$ cat src/rtl/serial_link_pkg.sv
// Shared types and defaults for the serial link sink blocks.
// Assembler state encoding and the default word width live here.
package serial_link_pkg;

  localparam int WORD_WIDTH = 5;

  typedef enum logic {
    IDLE,
    SHIFT
  } asm_state_t;

endpackage

$ cat src/rtl/word_fifo.sv
// Small circular-buffer FIFO with read/write pointers and an occupancy count.
// The head word is read straight from storage, so it holds while nothing pops.
module word_fifo #(
  parameter int WIDTH = 5,
  parameter int DEPTH = 2
) (
  input  logic             clk,
  input  logic             rst,
  input  logic             push,
  input  logic             pop,
  input  logic [WIDTH-1:0] din,
  output logic [WIDTH-1:0] dout,
  output logic             full,
  output logic             empty
);

  localparam int PW = $clog2(DEPTH);
  localparam int CW = PW + 1;

  logic [WIDTH-1:0] mem [DEPTH];
  logic [PW-1:0]    wr_ptr;
  logic [PW-1:0]    rd_ptr;
  logic [CW-1:0]    count;
  logic             do_push;
  logic             do_pop;

  // A push into a full buffer only lands when a pop frees the slot in the same cycle.
  assign do_push = push & (~full | pop);
  assign do_pop  = pop & ~empty;

  assign full  = (count == CW'(DEPTH));
  assign empty = (count == '0);
  assign dout  = mem[rd_ptr];

  always_ff @(posedge clk) begin
    if (rst) begin
      for (int i = 0; i < DEPTH; i++) mem[i] <= '0;
      wr_ptr <= '0;
      rd_ptr <= '0;
      count  <= '0;
    end else begin
      if (do_push) begin
        mem[wr_ptr] <= din;
        wr_ptr      <= wr_ptr + PW'(1);
      end
      if (do_pop) rd_ptr <= rd_ptr + PW'(1);
      case ({do_push, do_pop})
        2'b10:   count <= count + CW'(1);
        2'b01:   count <= count - CW'(1);
        default: count <= count;
      endcase
    end
  end

endmodule

$ cat src/rtl/serial_word_assembler.sv
// Collects MSB-first serial bits into words under a frame-start marker and
// queues completed words for a valid/ready consumer; flags framing errors and drops.
module serial_word_assembler
  import serial_link_pkg::*;
#(
  parameter int WIDTH = WORD_WIDTH,
  parameter int DEPTH = 2
) (
  input  logic             clk,
  input  logic             rst,
  input  logic             bit_in,
  input  logic             bit_valid,
  input  logic             frame_start,
  output logic [WIDTH-1:0] word_out,
  output logic             word_valid,
  input  logic             word_ready,
  output logic             frame_err,
  output logic             overflow
);

  localparam int CNT_W = $clog2(WIDTH) + 1;
  localparam logic [CNT_W-1:0] LAST = CNT_W'(WIDTH - 1);

  asm_state_t       state;
  asm_state_t       next_state;
  logic [CNT_W-1:0] cnt;
  logic [WIDTH-1:0] sr;
  logic [WIDTH-1:0] next_word;
  logic             shift_en;
  logic             restart;
  logic             push;
  logic             err;
  logic             pop;
  logic             fifo_full;
  logic             fifo_empty;

  assign next_word  = {sr[WIDTH-2:0], bit_in};
  assign word_valid = ~fifo_empty;
  assign pop        = ~fifo_empty & word_ready;

  always_ff @(posedge clk) begin
    if (rst) state <= IDLE;
    else     state <= next_state;
  end

  always_comb begin
    next_state = state;
    case (state)
      IDLE:    if (bit_valid && frame_start) next_state = SHIFT;
      SHIFT:   if (bit_valid && !frame_start && cnt == LAST) next_state = IDLE;
      default: next_state = IDLE;
    endcase
  end

  // A frame_start bit always restarts; in SHIFT it also abandons the partial word.
  always_comb begin
    shift_en = 1'b0;
    restart  = 1'b0;
    push     = 1'b0;
    err      = 1'b0;
    if (bit_valid) begin
      restart = frame_start;
      case (state)
        IDLE: begin
          shift_en = frame_start;
          err      = ~frame_start;
        end
        SHIFT: begin
          shift_en = 1'b1;
          err      = frame_start;
          push     = ~frame_start & (cnt == LAST);
        end
        default: ;
      endcase
    end
  end

  always_ff @(posedge clk) begin
    if (rst) begin
      sr  <= '0;
      cnt <= '0;
    end else begin
      if (shift_en) sr <= next_word;
      if (restart)       cnt <= CNT_W'(1);
      else if (push)     cnt <= '0;
      else if (shift_en) cnt <= cnt + CNT_W'(1);
    end
  end

  always_ff @(posedge clk) begin
    if (rst) begin
      frame_err <= 1'b0;
      overflow  <= 1'b0;
    end else begin
      frame_err <= err;
      if (push && fifo_full && !pop) overflow <= 1'b1;
    end
  end

  word_fifo #(
    .WIDTH(WIDTH),
    .DEPTH(DEPTH)
  ) u_fifo (
    .clk  (clk),
    .rst  (rst),
    .push (push),
    .pop  (pop),
    .din  (next_word),
    .dout (word_out),
    .full (fifo_full),
    .empty(fifo_empty)
  );

endmodule
$ cat config.mk
export PLATFORM = asap7
export DESIGN_NAME = serial_word_assembler
export DESIGN_NICKNAME = d
export VERILOG_FILES = /design/src/rtl/serial_link_pkg.sv /design/src/rtl/word_fifo.sv /design/src/rtl/serial_word_assembler.sv
export SDC_FILE = /design/constraint.sdc
export NUM_CORES = 1
export LEC_CHECK = 0
export ABC_AREA = 1
export CAP_MARGIN = 20
export CORE_UTILIZATION = 59
export CORNER = TC
export CTS_CLUSTER_DIAMETER = 15
export CTS_CLUSTER_SIZE = 30
export DETAILED_ROUTE_END_ITERATION = 10
export DONT_BUFFER_PORTS = 1
export GPL_ROUTABILITY_DRIVEN = 0
export PLACE_DENSITY = 0.79
export SYNTH_ARGS = -nofsm -noshare
export SYNTH_HDL_FRONTEND = slang
export SYNTH_HIERARCHICAL = 1
export SYNTH_MINIMUM_KEEP_SIZE = 0
export SYNTH_SLANG_ARGS = --single-unit
$ cat constraint.sdc
# times in ps, capacitances in fF
create_clock -name clk -period 600 [get_ports clk]
set_clock_uncertainty 10 [all_clocks]
set_input_delay 90 -clock clk [delete_from_list [all_inputs] [get_ports clk]]
set_output_delay 90 -clock clk [all_outputs]
set_load 3 [all_outputs]
$ cat asap7_excerpts/config.mk
# Some lines of asap7/config.mk
# The design's config.mk overrides what is set with ?=.
export DONT_USE_CELLS          = *x1p*_ASAP7* *xp*_ASAP7*
export DONT_USE_CELLS          += SDF* ICG*
export PLACE_DENSITY ?= 0.60
export MIN_ROUTING_LAYER       ?= M2
export MIN_CLK_ROUTING_LAYER   ?= M4
export MAX_ROUTING_LAYER       ?= M7
$ cat asap7_excerpts/tech.lef
# Some lines of asap7/lef/asap7_tech_1x_201209.lef
LAYER M2
  TYPE ROUTING ;
  DIRECTION HORIZONTAL ;
  WIDTH 0.018 ;
  PITCH 0.045 0.036 ;
END M2
LAYER M3
  TYPE ROUTING ;
  DIRECTION VERTICAL ;
  PITCH 0.036 ;
  WIDTH 0.018 ;
END M3
LAYER M4
  TYPE ROUTING ;
  DIRECTION HORIZONTAL ;
  PITCH 0.048 ;
  WIDTH 0.024 ;
END M4
LAYER M5
  TYPE ROUTING ;
  DIRECTION VERTICAL ;
  PITCH 0.048 ;
  WIDTH 0.024 ;
END M5
LAYER M6
  TYPE ROUTING ;
  DIRECTION HORIZONTAL ;
  PITCH 0.064 ;
  WIDTH 0.032 ;
END M6
LAYER M7
  TYPE ROUTING ;
  DIRECTION VERTICAL ;
  PITCH 0.064 ;
  WIDTH 0.032 ;
  TYPE ROUTING ;
  DIRECTION VERTICAL ;
END M7
# Some lines of asap7/lef/asap7sc7p5t_28_R_1x_220121a.lef
SITE asap7sc7p5t
  CLASS CORE ;
  SIZE 0.054 BY 0.270 ;
END asap7sc7p5t
$ cat asap7_excerpts/setRC.tcl
# Some lines of asap7/setRC.tcl
# Resistance in kohm and capacitance in fF, per um of wire. Final timing uses extracted values instead.
set_layer_rc -layer M2 -resistance 4.62311E-02 -capacitance 1.84542E-01
set_layer_rc -layer M3 -resistance 3.63251E-02 -capacitance 1.53955E-01
set_layer_rc -layer M4 -resistance 2.03083E-02 -capacitance 1.89434E-01
set_layer_rc -layer M5 -resistance 1.93005E-02 -capacitance 1.71593E-01
set_layer_rc -layer M6 -resistance 1.18619E-02 -capacitance 1.76146E-01
set_layer_rc -layer M7 -resistance 1.25311E-02 -capacitance 1.47030E-01
set_wire_rc -signal -resistance 3.23151E-02 -capacitance 1.73323E-01
set_wire_rc -clock -resistance 5.13971E-02 -capacitance 1.44549E-01
$ cat asap7_excerpts/cells.lib
/* Parts of the Liberty data used for synthesis and timing (excerpt, values as in the source). It
   holds, for a selection of cell families, the type with the most instances after synthesis of the
   first run. Some cells of the worst setup path after synthesis of the first run are included.
   Delay tables are given for some arcs of that path. The other tables are samples, cut to their
   first index points. All files have the units and conditions of the first. Other cells, attributes
   and tables are omitted. */
/* asap7/lib/NLDM/asap7sc7p5t_AO_RVT_TT_nldm_211120.lib.gz */
library (asap7sc7p5t_AO_RVT_TT_nldm_211120) {
  delay_model : table_lookup;
  capacitive_load_unit (1,ff);
  leakage_power_unit : "1pW";
  time_unit : "1ps";
  voltage_unit : "1V";
  nom_temperature : 25;
  nom_voltage : 0.7;
  operating_conditions (PVT_0P7V_25C) {
    process : 1;
    temperature : 25;
    voltage : 0.7;
  }
  cell (AOI21x1_ASAP7_75t_R) {
    area : 0.11664;
    leakage_power () {
      value : 126.959;
    }
    pin (Y) {
      direction : output;
      function : "(!A1 * !B) + (!A2 * !B)";
    }
    pin (A1) {
      direction : input;
      capacitance : 1.11252;
    }
    pin (A2) {
      direction : input;
      capacitance : 0.963289;
    }
    pin (B) {
      direction : input;
      capacitance : 1.13437;
    }
  }
}
/* asap7/lib/NLDM/asap7sc7p5t_INVBUF_RVT_TT_nldm_220122.lib.gz */
library (asap7sc7p5t_INVBUF_RVT_TT_nldm_211120) {
  cell (INVx1_ASAP7_75t_R) {
    area : 0.04374;
    leakage_power () {
      value : 51.1588;
    }
    pin (Y) {
      direction : output;
      function : "!A";
    }
    pin (A) {
      direction : input;
      capacitance : 0.619928;
    }
  }
}
/* asap7/lib/NLDM/asap7sc7p5t_OA_RVT_TT_nldm_211120.lib.gz */
library (asap7sc7p5t_OA_RVT_TT_nldm_211120) {
  cell (OAI21x1_ASAP7_75t_R) {
    area : 0.11664;
    leakage_power () {
      value : 140.085;
    }
    pin (Y) {
      direction : output;
      function : "(!A1 * !A2) + (!B)";
    }
    pin (A1) {
      direction : input;
      capacitance : 1.1124;
    }
    pin (A2) {
      direction : input;
      capacitance : 0.952497;
    }
    pin (B) {
      direction : input;
      capacitance : 1.25069;
    }
  }
}
/* asap7/lib/NLDM/asap7sc7p5t_SEQ_RVT_TT_nldm_220123.lib */
library (asap7sc7p5t_SEQ_RVT_TT_nldm_220123) {
  power_lut_template (passive_power_template_7x1) {
    variable_1 : input_transition_time;
  }
  cell (DFFHQNx1_ASAP7_75t_R) {
    area : 0.2916;
    leakage_power () {
      value : 229.737;
    }
    pin (QN) {
      direction : output;
      function : "IQN";
    }
    pin (CLK) {
      direction : input;
      capacitance : 0.474736;
      internal_power () {
        when : "(!D * !QN)";
        fall_power (passive_power_template_7x1) {
          index_1 ("5, 10, 20");
          values ( \
            "0.573837, 0.570405, 0.564506" \
          );
        }
      }
    }
    pin (D) {
      direction : input;
      capacitance : 0.558822;
    }
    ff (IQN,IQNN) {
      clocked_on : "CLK";
      next_state : "!D";
    }
  }
}
/* asap7/lib/NLDM/asap7sc7p5t_SIMPLE_RVT_TT_nldm_211120.lib.gz */
library (asap7sc7p5t_SIMPLE_RVT_TT_nldm_211120) {
  lu_table_template (delay_template_7x7_x1) {
    variable_1 : input_net_transition;
    variable_2 : total_output_net_capacitance;
  }
  cell (NAND2x1_ASAP7_75t_R) {
    area : 0.08748;
    leakage_power () {
      value : 91.2355;
    }
    pin (Y) {
      direction : output;
      function : "(!A) + (!B)";
      timing () {
        related_pin : "B";
        timing_sense : negative_unate;
        timing_type : combinational;
        cell_fall (delay_template_7x7_x1) {
          index_1 ("5, 10, 20, 40, 80, 160, 320");
          index_2 ("0.72, 1.44, 2.88, 5.76, 11.52, 23.04, 46.08");
          values ( \
            "6.5223, 8.65977, 12.8212, 21.0656, 37.5115, 70.413, 136.198", \
            "8.14373, 10.2745, 14.4145, 22.6994, 39.1016, 72.107, 137.834", \
            "10.2158, 13.1088, 17.7457, 25.9856, 42.3784, 75.3163, 141.036", \
            "12.9037, 16.8992, 23.1671, 32.7547, 49.335, 82.1571, 147.899", \
            "15.9811, 21.3879, 30.0204, 43.0511, 62.8081, 95.4389, 161.352", \
            "19.2702, 26.6206, 38.4652, 56.308, 82.4591, 122.475, 188.335", \
            "21.6028, 31.7518, 47.6553, 72.2157, 108.6, 161.703, 241.635" \
          );
        }
      }
    }
    pin (A) {
      direction : input;
      capacitance : 0.990183;
    }
    pin (B) {
      direction : input;
      capacitance : 0.990331;
    }
  }
  cell (NOR2x1_ASAP7_75t_R) {
    area : 0.08748;
    pin (Y) {
      direction : output;
      function : "(!A * !B)";
      timing () {
        related_pin : "B";
        timing_sense : negative_unate;
        timing_type : combinational;
        cell_fall (delay_template_7x7_x1) {
          index_1 ("5, 10, 20, 40, 80, 160, 320");
          index_2 ("0.72, 1.44, 2.88, 5.76, 11.52, 23.04, 46.08");
          values ( \
            "7.43746, 9.9339, 14.7059, 24.0768, 42.7838, 80.1094, 154.764", \
            "9.06089, 11.5417, 16.4448, 25.7787, 44.5342, 81.8424, 156.466", \
            "11.6821, 14.8341, 19.867, 29.299, 48.0189, 85.2409, 159.968", \
            "15.2783, 19.5744, 26.2043, 36.3938, 55.0684, 92.5107, 166.811", \
            "20.1884, 25.9605, 35.1044, 48.7026, 69.7167, 107.044, 181.205", \
            "26.9752, 34.8514, 47.2917, 66.0905, 94.0984, 135.964, 210.14", \
            "36.3657, 47.0843, 63.6853, 89.4632, 127.108, 184.665, 268.804" \
          );
        }
      }
    }
    pin (A) {
      direction : input;
      capacitance : 1.00136;
    }
    pin (B) {
      direction : input;
      capacitance : 1.01718;
    }
  }
}
# [The excerpt's cells in the synthesized netlist of the first run]
[synth_cell_usage] cell="INVx1" count=28 area_um2=1.225
[synth_cell_usage] cell="DFFHQNx1" count=26 area_um2=7.582
[synth_cell_usage] cell="NAND2x1" count=16 area_um2=1.400
[synth_cell_usage] cell="OAI21x1" count=15 area_um2=1.750
[synth_cell_usage] cell="AOI21x1" count=14 area_um2=1.633
[synth_cell_usage] cell="NOR2x1" count=14 area_um2=1.225
[synth_cell_usage] cell="other types (17)" count=51 area_um2=5.395
[synth_cell_usage] cell="total" count=164 area_um2=20.208

# [Worst setup path after synthesis of the first run, arc by arc]
# OpenSTA, ideal clock, no wires.
[synth_path_start] kind="input-to-reg" port_arrival_ps=90.0
[synth_path_arcs] cell="NAND2x1" arc="A->Y" edges="fall->rise" in_slew_ps=0.0 fanout=1 load_fF=1.02 cell_delay_ps=9.8
[synth_path_arcs] cell="NOR2x1" arc="B->Y" edges="rise->fall" in_slew_ps=19.5 fanout=2 load_fF=3.00 cell_delay_ps=20.1
[synth_path_arcs] cell="NAND2x2" arc="A->Y" edges="fall->rise" in_slew_ps=27.2 fanout=4 load_fF=3.16 cell_delay_ps=21.7
[synth_path_arcs] cell="INVx1" arc="A->Y" edges="rise->fall" in_slew_ps=24.3 fanout=6 load_fF=4.55 cell_delay_ps=25.3
[synth_path_arcs] cell="INVx1" arc="A->Y" edges="fall->rise" in_slew_ps=34.3 fanout=2 load_fF=1.62 cell_delay_ps=20.0
[synth_path_arcs] cell="AOI21x1" arc="B->Y" edges="rise->fall" in_slew_ps=23.2 fanout=3 load_fF=2.61 cell_delay_ps=17.4
[synth_path_arcs] cell="AOI21x1" arc="A2->Y" edges="fall->rise" in_slew_ps=28.6 fanout=5 load_fF=4.94 cell_delay_ps=33.1
[synth_path_arcs] cell="NAND2x1" arc="B->Y" edges="rise->fall" in_slew_ps=50.5 fanout=1 load_fF=1.25 cell_delay_ps=16.9
[synth_path_arcs] cell="OAI21x1" arc="B->Y" edges="fall->rise" in_slew_ps=20.2 fanout=1 load_fF=0.56 cell_delay_ps=9.6
[synth_path_end] t_arrival_ps=263.9 required_time_ps=569.3 path_slack_ps=305.3

==> reports/results.ini, run 1 <==
[flow_run]
maxCapViolCount=0

[yosys]
syn_area_um2=20.2
synth.most_common_cell=INVx1
yosys-top-cells-count=28 x INVx1, 26 x DFFHQNx1, 16 x NAND2x1
ys_seq_area_share_pct=37.5
synth_area_leaders=DFFHQNx1 38%, OAI21x1 8.7%, AOI21x1 8.1%
yosys.area.top_type=DFFHQNx1
synth_fp_nets=170
syn_inst=164
synthFlopType=DFFHQNx1
yosys_register_bits=26
synth_area_per_cell_um2=0.123
yosysWarnings=33
synth_top_area_share_pct=37.5
async_reset_ff_share_pct=0
yosys.cell_types.count=23

[global_routing]
grt_max_degree=16
grt_pass1_vias=1242
overflow=0
grt_util_all_layers_pct=6.23
grt_pass1_wl_um=501

[route]
drcViolationCount=0
wl_per_cell_um=1.32
first_iter_violations=25
firstDrtPassIters=2
via_per_inst=5.66
drt_wl_total_um=272
antenna_left=0
vias=1166

[power_and_ir_drop]
p_int_uw=60.9
power_frac_seq_pct=64.5
comb_power_share_pct=8.8
power_uw=82.6
leakagePower_nw=18.4
sw_frac_of_total_pct=26.2
ir_drop_uv=2680
power_frac_clock_pct=26.6
p_sw_uw=21.7
p_per_area_nw_per_um2=3900

[timing]
finalSetupTns_ps=0
finalHoldViolCount=0
setup_viol=0
layout_setup_ws_ps=282
post-route-period-util_pct=52.9
worst_pin_slew_ps=109
fin_crit_ps=318
rsz0062_at_grt=false
drv_slew=0
fmax_mhz=3150
worst_slew_margin_rel_pct=65.8

[die]
die-area_um2=61.7
ios=14
core-area_um2=32.8
die_x_um=7.85
std_cell_rows=21
start_util_pct=61.7
fp.dieH_um=7.85

[layout]
diodes=0
nets=171
final_util_pct=64.6
syn_to_final_growth_pct=4.76
drive_above_1_share_pct=15.9

[critical_path]
worstReg2RegStart=u_fifo/count[0]
required_ps=500
worstSetupEndpoint=word_valid
cpPeakStageDelay_ps=105
cp_max_fo=6
worstSetupStartpoint=u_fifo/count[0]
ff2ff_path_depth=7
crit_path_end_kind=output port
crit_arrival_ps=218
cp-start-kind=flip-flop
r2r_slack_ps=286
reg2reg_to=u_fifo/mem[0][3]
crit_type=flip-flop to output port
path_cells=AND2x2, INVx1
slowest_stage=DFFHQNx1

[cts]
cts_setup_buffers=0
post_cts_resized=0
hold_buffers=0
insertion_delay_ps=52
htree_levels=1
ctsLongestPathBuffers=2
cts-root-buf=BUFx2
numCtsBuffers=3
clkSlewWorstSetupHoldPaths_ps=45
cts_tree=done
cts.sinks=26

[outcome]
outcome=finished clean

[placed_design]
io_buffers=0
place_hpwl_um=226
dp_worst_setup_slack_ps=286

[min_path]
worstHoldPathType=input pin to flip-flop

[power by group through the flow]
| stage | registers (mW) | logic (mW) | clock network, mW |
|---|---|---|---|
| floorplan | 0.0556 | 0.00707 | 0 |
| global placement | 0.0557 | 0.00722 | 0 |
| detailed placement | 0.0557 | 0.00732 | 0 |
| CTS | 0.0533 | 0.00735 | 0.0222 |
| global route | 0.0534 | 0.00771 | 0.0235 |
| finish | 0.0533 | 0.00730 | 0.0220 |
[cell families after synthesis]
group	Yosys count	share of synthesized area [%]
DFF	26	37.5
buffers and inverters	37	11.0
xor gates and xnor gates	4	3.17
AOI/OAI and AO/OA	44	23.5
and+or+nand+nor	53	24.8
[flip-flops by register name, indices dropped and copies added (netlist names), named ones only]
| name | flops |
|---|---|
| cnt | 4 |
| u_fifo/mem | 10 |
| u_fifo/wr_ptr | 1 |
| state | 1 |
| u_fifo/count | 2 |
| overflow | 1 |
| sr | 4 |
| u_fifo/rd_ptr | 1 |
| frame_err | 1 |
[metal layers]
layer  track usage [%]  vias up  wire (um)
M4                1.60       11         14
M6                   0        0          0
M1                   -      512          -
M7                   0        -          0
M5                2.31        0         10
M3                14.1       31        148
M2                12.1      612         98
[worst max-delay path: cells and delay by family (launching register included)]
kind,cells,cell delay (ps)
buf+inv,1,19
flops,1,105
simple gates,1,42
[metrics by stage]
step,hold WS [ps],std cells,instance area (um2)
finish,13.1,206,21.2
global route,10.8,206,21.2
CTS,11.9,206,21.2
detailed placement,43.8,202,20.9
global placement,42.8,202,20.9
floorplan,41.0,164,20.2
[cell type report]
cell class,instances,area [um2]
fillers,200,11.6
multi-input cells,101,10.4
flip-flops and latches,26,7.58
inverters,33,1.66
well taps,42,1.22
clock buffers,3,0.219
clock inverters,1,0.0729
[worst min-delay path by stage]
stage	startpoint	to	slack [ps]	cells after the start
2_1_floorplan	overflow	overflow	41	1
3_3_place_gp	overflow	overflow	43	1
3_5_place_dp	overflow	overflow	44	1
4_1_cts	rst	overflow	12	1
5_1_grt	rst	overflow	11	1
6_report	rst	overflow	13	1
[cell usage in the layout, fill, tap and decap left out, drive strengths merged]
master and n:
AND2 5, NOR2 16, DFFHQN 26, AOI21 14, AO21 12, OA21 3
OR3 8, NAND3 2, INV 34, NAND2 18, BUF 3, OAI21 15
XOR2 4, AND3 4
Note: power is estimated with default switching activity, not from simulation.
==> run 2, diff against run 1 <==
Clock period 600 ps to 329 ps, I/O delays scaled along.
==> reports/results.ini, run 2 (synthesized netlist as in run 1, its figures left out) <==
[cts]
numCtsBuffers=3
cts_tree=done
ctsLongestPathBuffers=2
insertion_delay_ps=51
cts.sinks=26
htree_levels=1
cts-root-buf=BUFx2
cts_setup_buffers=0
clkSlewWorstSetupHoldPaths_ps=45
hold_buffers=5
post_cts_resized=0

[die]
core-area_um2=32.8
die-area_um2=61.7
die_x_um=7.85
std_cell_rows=21
start_util_pct=61.7
fp.dieH_um=7.85
ios=14

[global_routing]
grt_pass1_vias=1244
grt_max_degree=16
grt_pass1_wl_um=498
grt_util_all_layers_pct=6.32
overflow=0

[route]
vias=1213
first_iter_violations=12
drcViolationCount=0
drt_wl_total_um=273
wl_per_cell_um=1.26
dr_wl_m4_um=12
antenna_left=0
wl_m2_um=105
firstDrtPassIters=2
wl_m3_um=145
via_per_inst=5.62

[placed_design]
place_hpwl_um=223
io_buffers=0
dp_worst_setup_slack_ps=41.0
place_inst=207

[layout]
regMostFlops=u_fifo/mem
n_fill_cell=188
seqCellArea_um2=7.58
drive_above_1_share_pct=20.7
diodes=0
reg.largest.list=u_fifo/mem (10), cnt (4), sr (4)
layout_commonest_cell=INVx1
multi_input_area_um2=10.4
mostFrequentLayoutCells=28 x INVx1, 26 x DFFHQNx1, 16 x NAND2x1
syn_to_final_growth_pct=8.73
nets=181
finalNonFillerCells=216
largest_register_ffs=10

[power_and_ir_drop]
power_uw=153
p_per_area_nw_per_um2=6950
leakagePower_nw=19.7
ir_drop_uv=5190

[timing]
layout_setup_ws_ps=33.0
setup_viol=0
fin_crit_ps=296
rsz0062_at_grt=false
finalHoldViolCount=0
timing.hold.ws_ps=0.627
worst_pin_slew_ps=89.9
worst_slew_margin_rel_pct=71.9
drv_slew=0
finalSetupTns_ps=0
post-route-period-util_pct=90.0
fmax_mhz=3380

[critical_path]
path_cells=NAND2x1, NOR2x1, NAND2x2, INVx1, INVx1, AOI21x1, AOI21x1, NAND2x1, OAI21x1
crit_type=flip-flop to flip-flop
crit_arrival_ps=322
cpPeakStageDelay_ps=70
cp-start-kind=flip-flop
slowest_stage=DFFHQNx1
required_ps=355
crit_path_end_kind=flip-flop
cp_max_fo=6

[flow_run]
maxCapViolCount=0

[min_path]
worstHoldPathType=input pin to flip-flop

[outcome]
outcome=finished clean

run 2: report_power, final:
group / switching, mW / leakage, nW / total (mW) / internal (mW)
clock: 0.0288 / 0.281 / 0.0396 / 0.0108
combinational: 0.00989 / 13.6 / 0.0165 / 0.00655
sequential: 0.00151 / 5.73 / 0.0966 / 0.0951
run 2: layout make-up:
type | instances | area share [%]
multi-input combinational | 101 | 47.4
sequential | 26 | 34.5
inverter | 33 | 7.56
tap | 42 | 5.57
timing repair buffer | 10 | 3.65
clock buffer | 3 | 0.995
clock inverter | 1 | 0.332
run 2: per-stage QoR:
stage          cell area, um2  util, %
3_5_place_dp             21.3     65.1
3_3_place_gp             21.3     65.1
2_1_floorplan            20.2        -
4_1_cts                  22.0     67.1
5_1_grt                  22.0     67.1
6_report                 22.0     67.1
run 2: final timing paths:
check / slack [ps] / cells past startpoint / to / start
setup / recovery: 33 / 9 / u_fifo/mem[0][1] / cnt[1]
hold / removal: 0.6 / 3 / state / frame_start
setup reg to reg: 33 / 9 / u_fifo/mem[0][1] / cnt[1]
hold reg to reg: 41 / 1 / u_fifo/mem[1][3] / u_fifo/mem[1][3]
run 2: critical path: cells and delay by family (launching register included):
family / cells / cell delay (ps)
AOI/OAI and AO/OA: 3 / 65
and+or+nand+nor: 4 / 85
DFF: 1 / 70
buffers and inverters: 2 / 49
run 2: routing by layer:
metal / vias to the layer above / part of all wire, % / GRT usage, %
M7: - / 0 / 0
M6: 0 / 0 / 0
M5: 0 / 3.3 / 2.31
M4: 11 / 4.4 / 1.81
M3: 34 / 53 / 14.0
M2: 636 / 38 / 12.6
M1: 532 / - / -
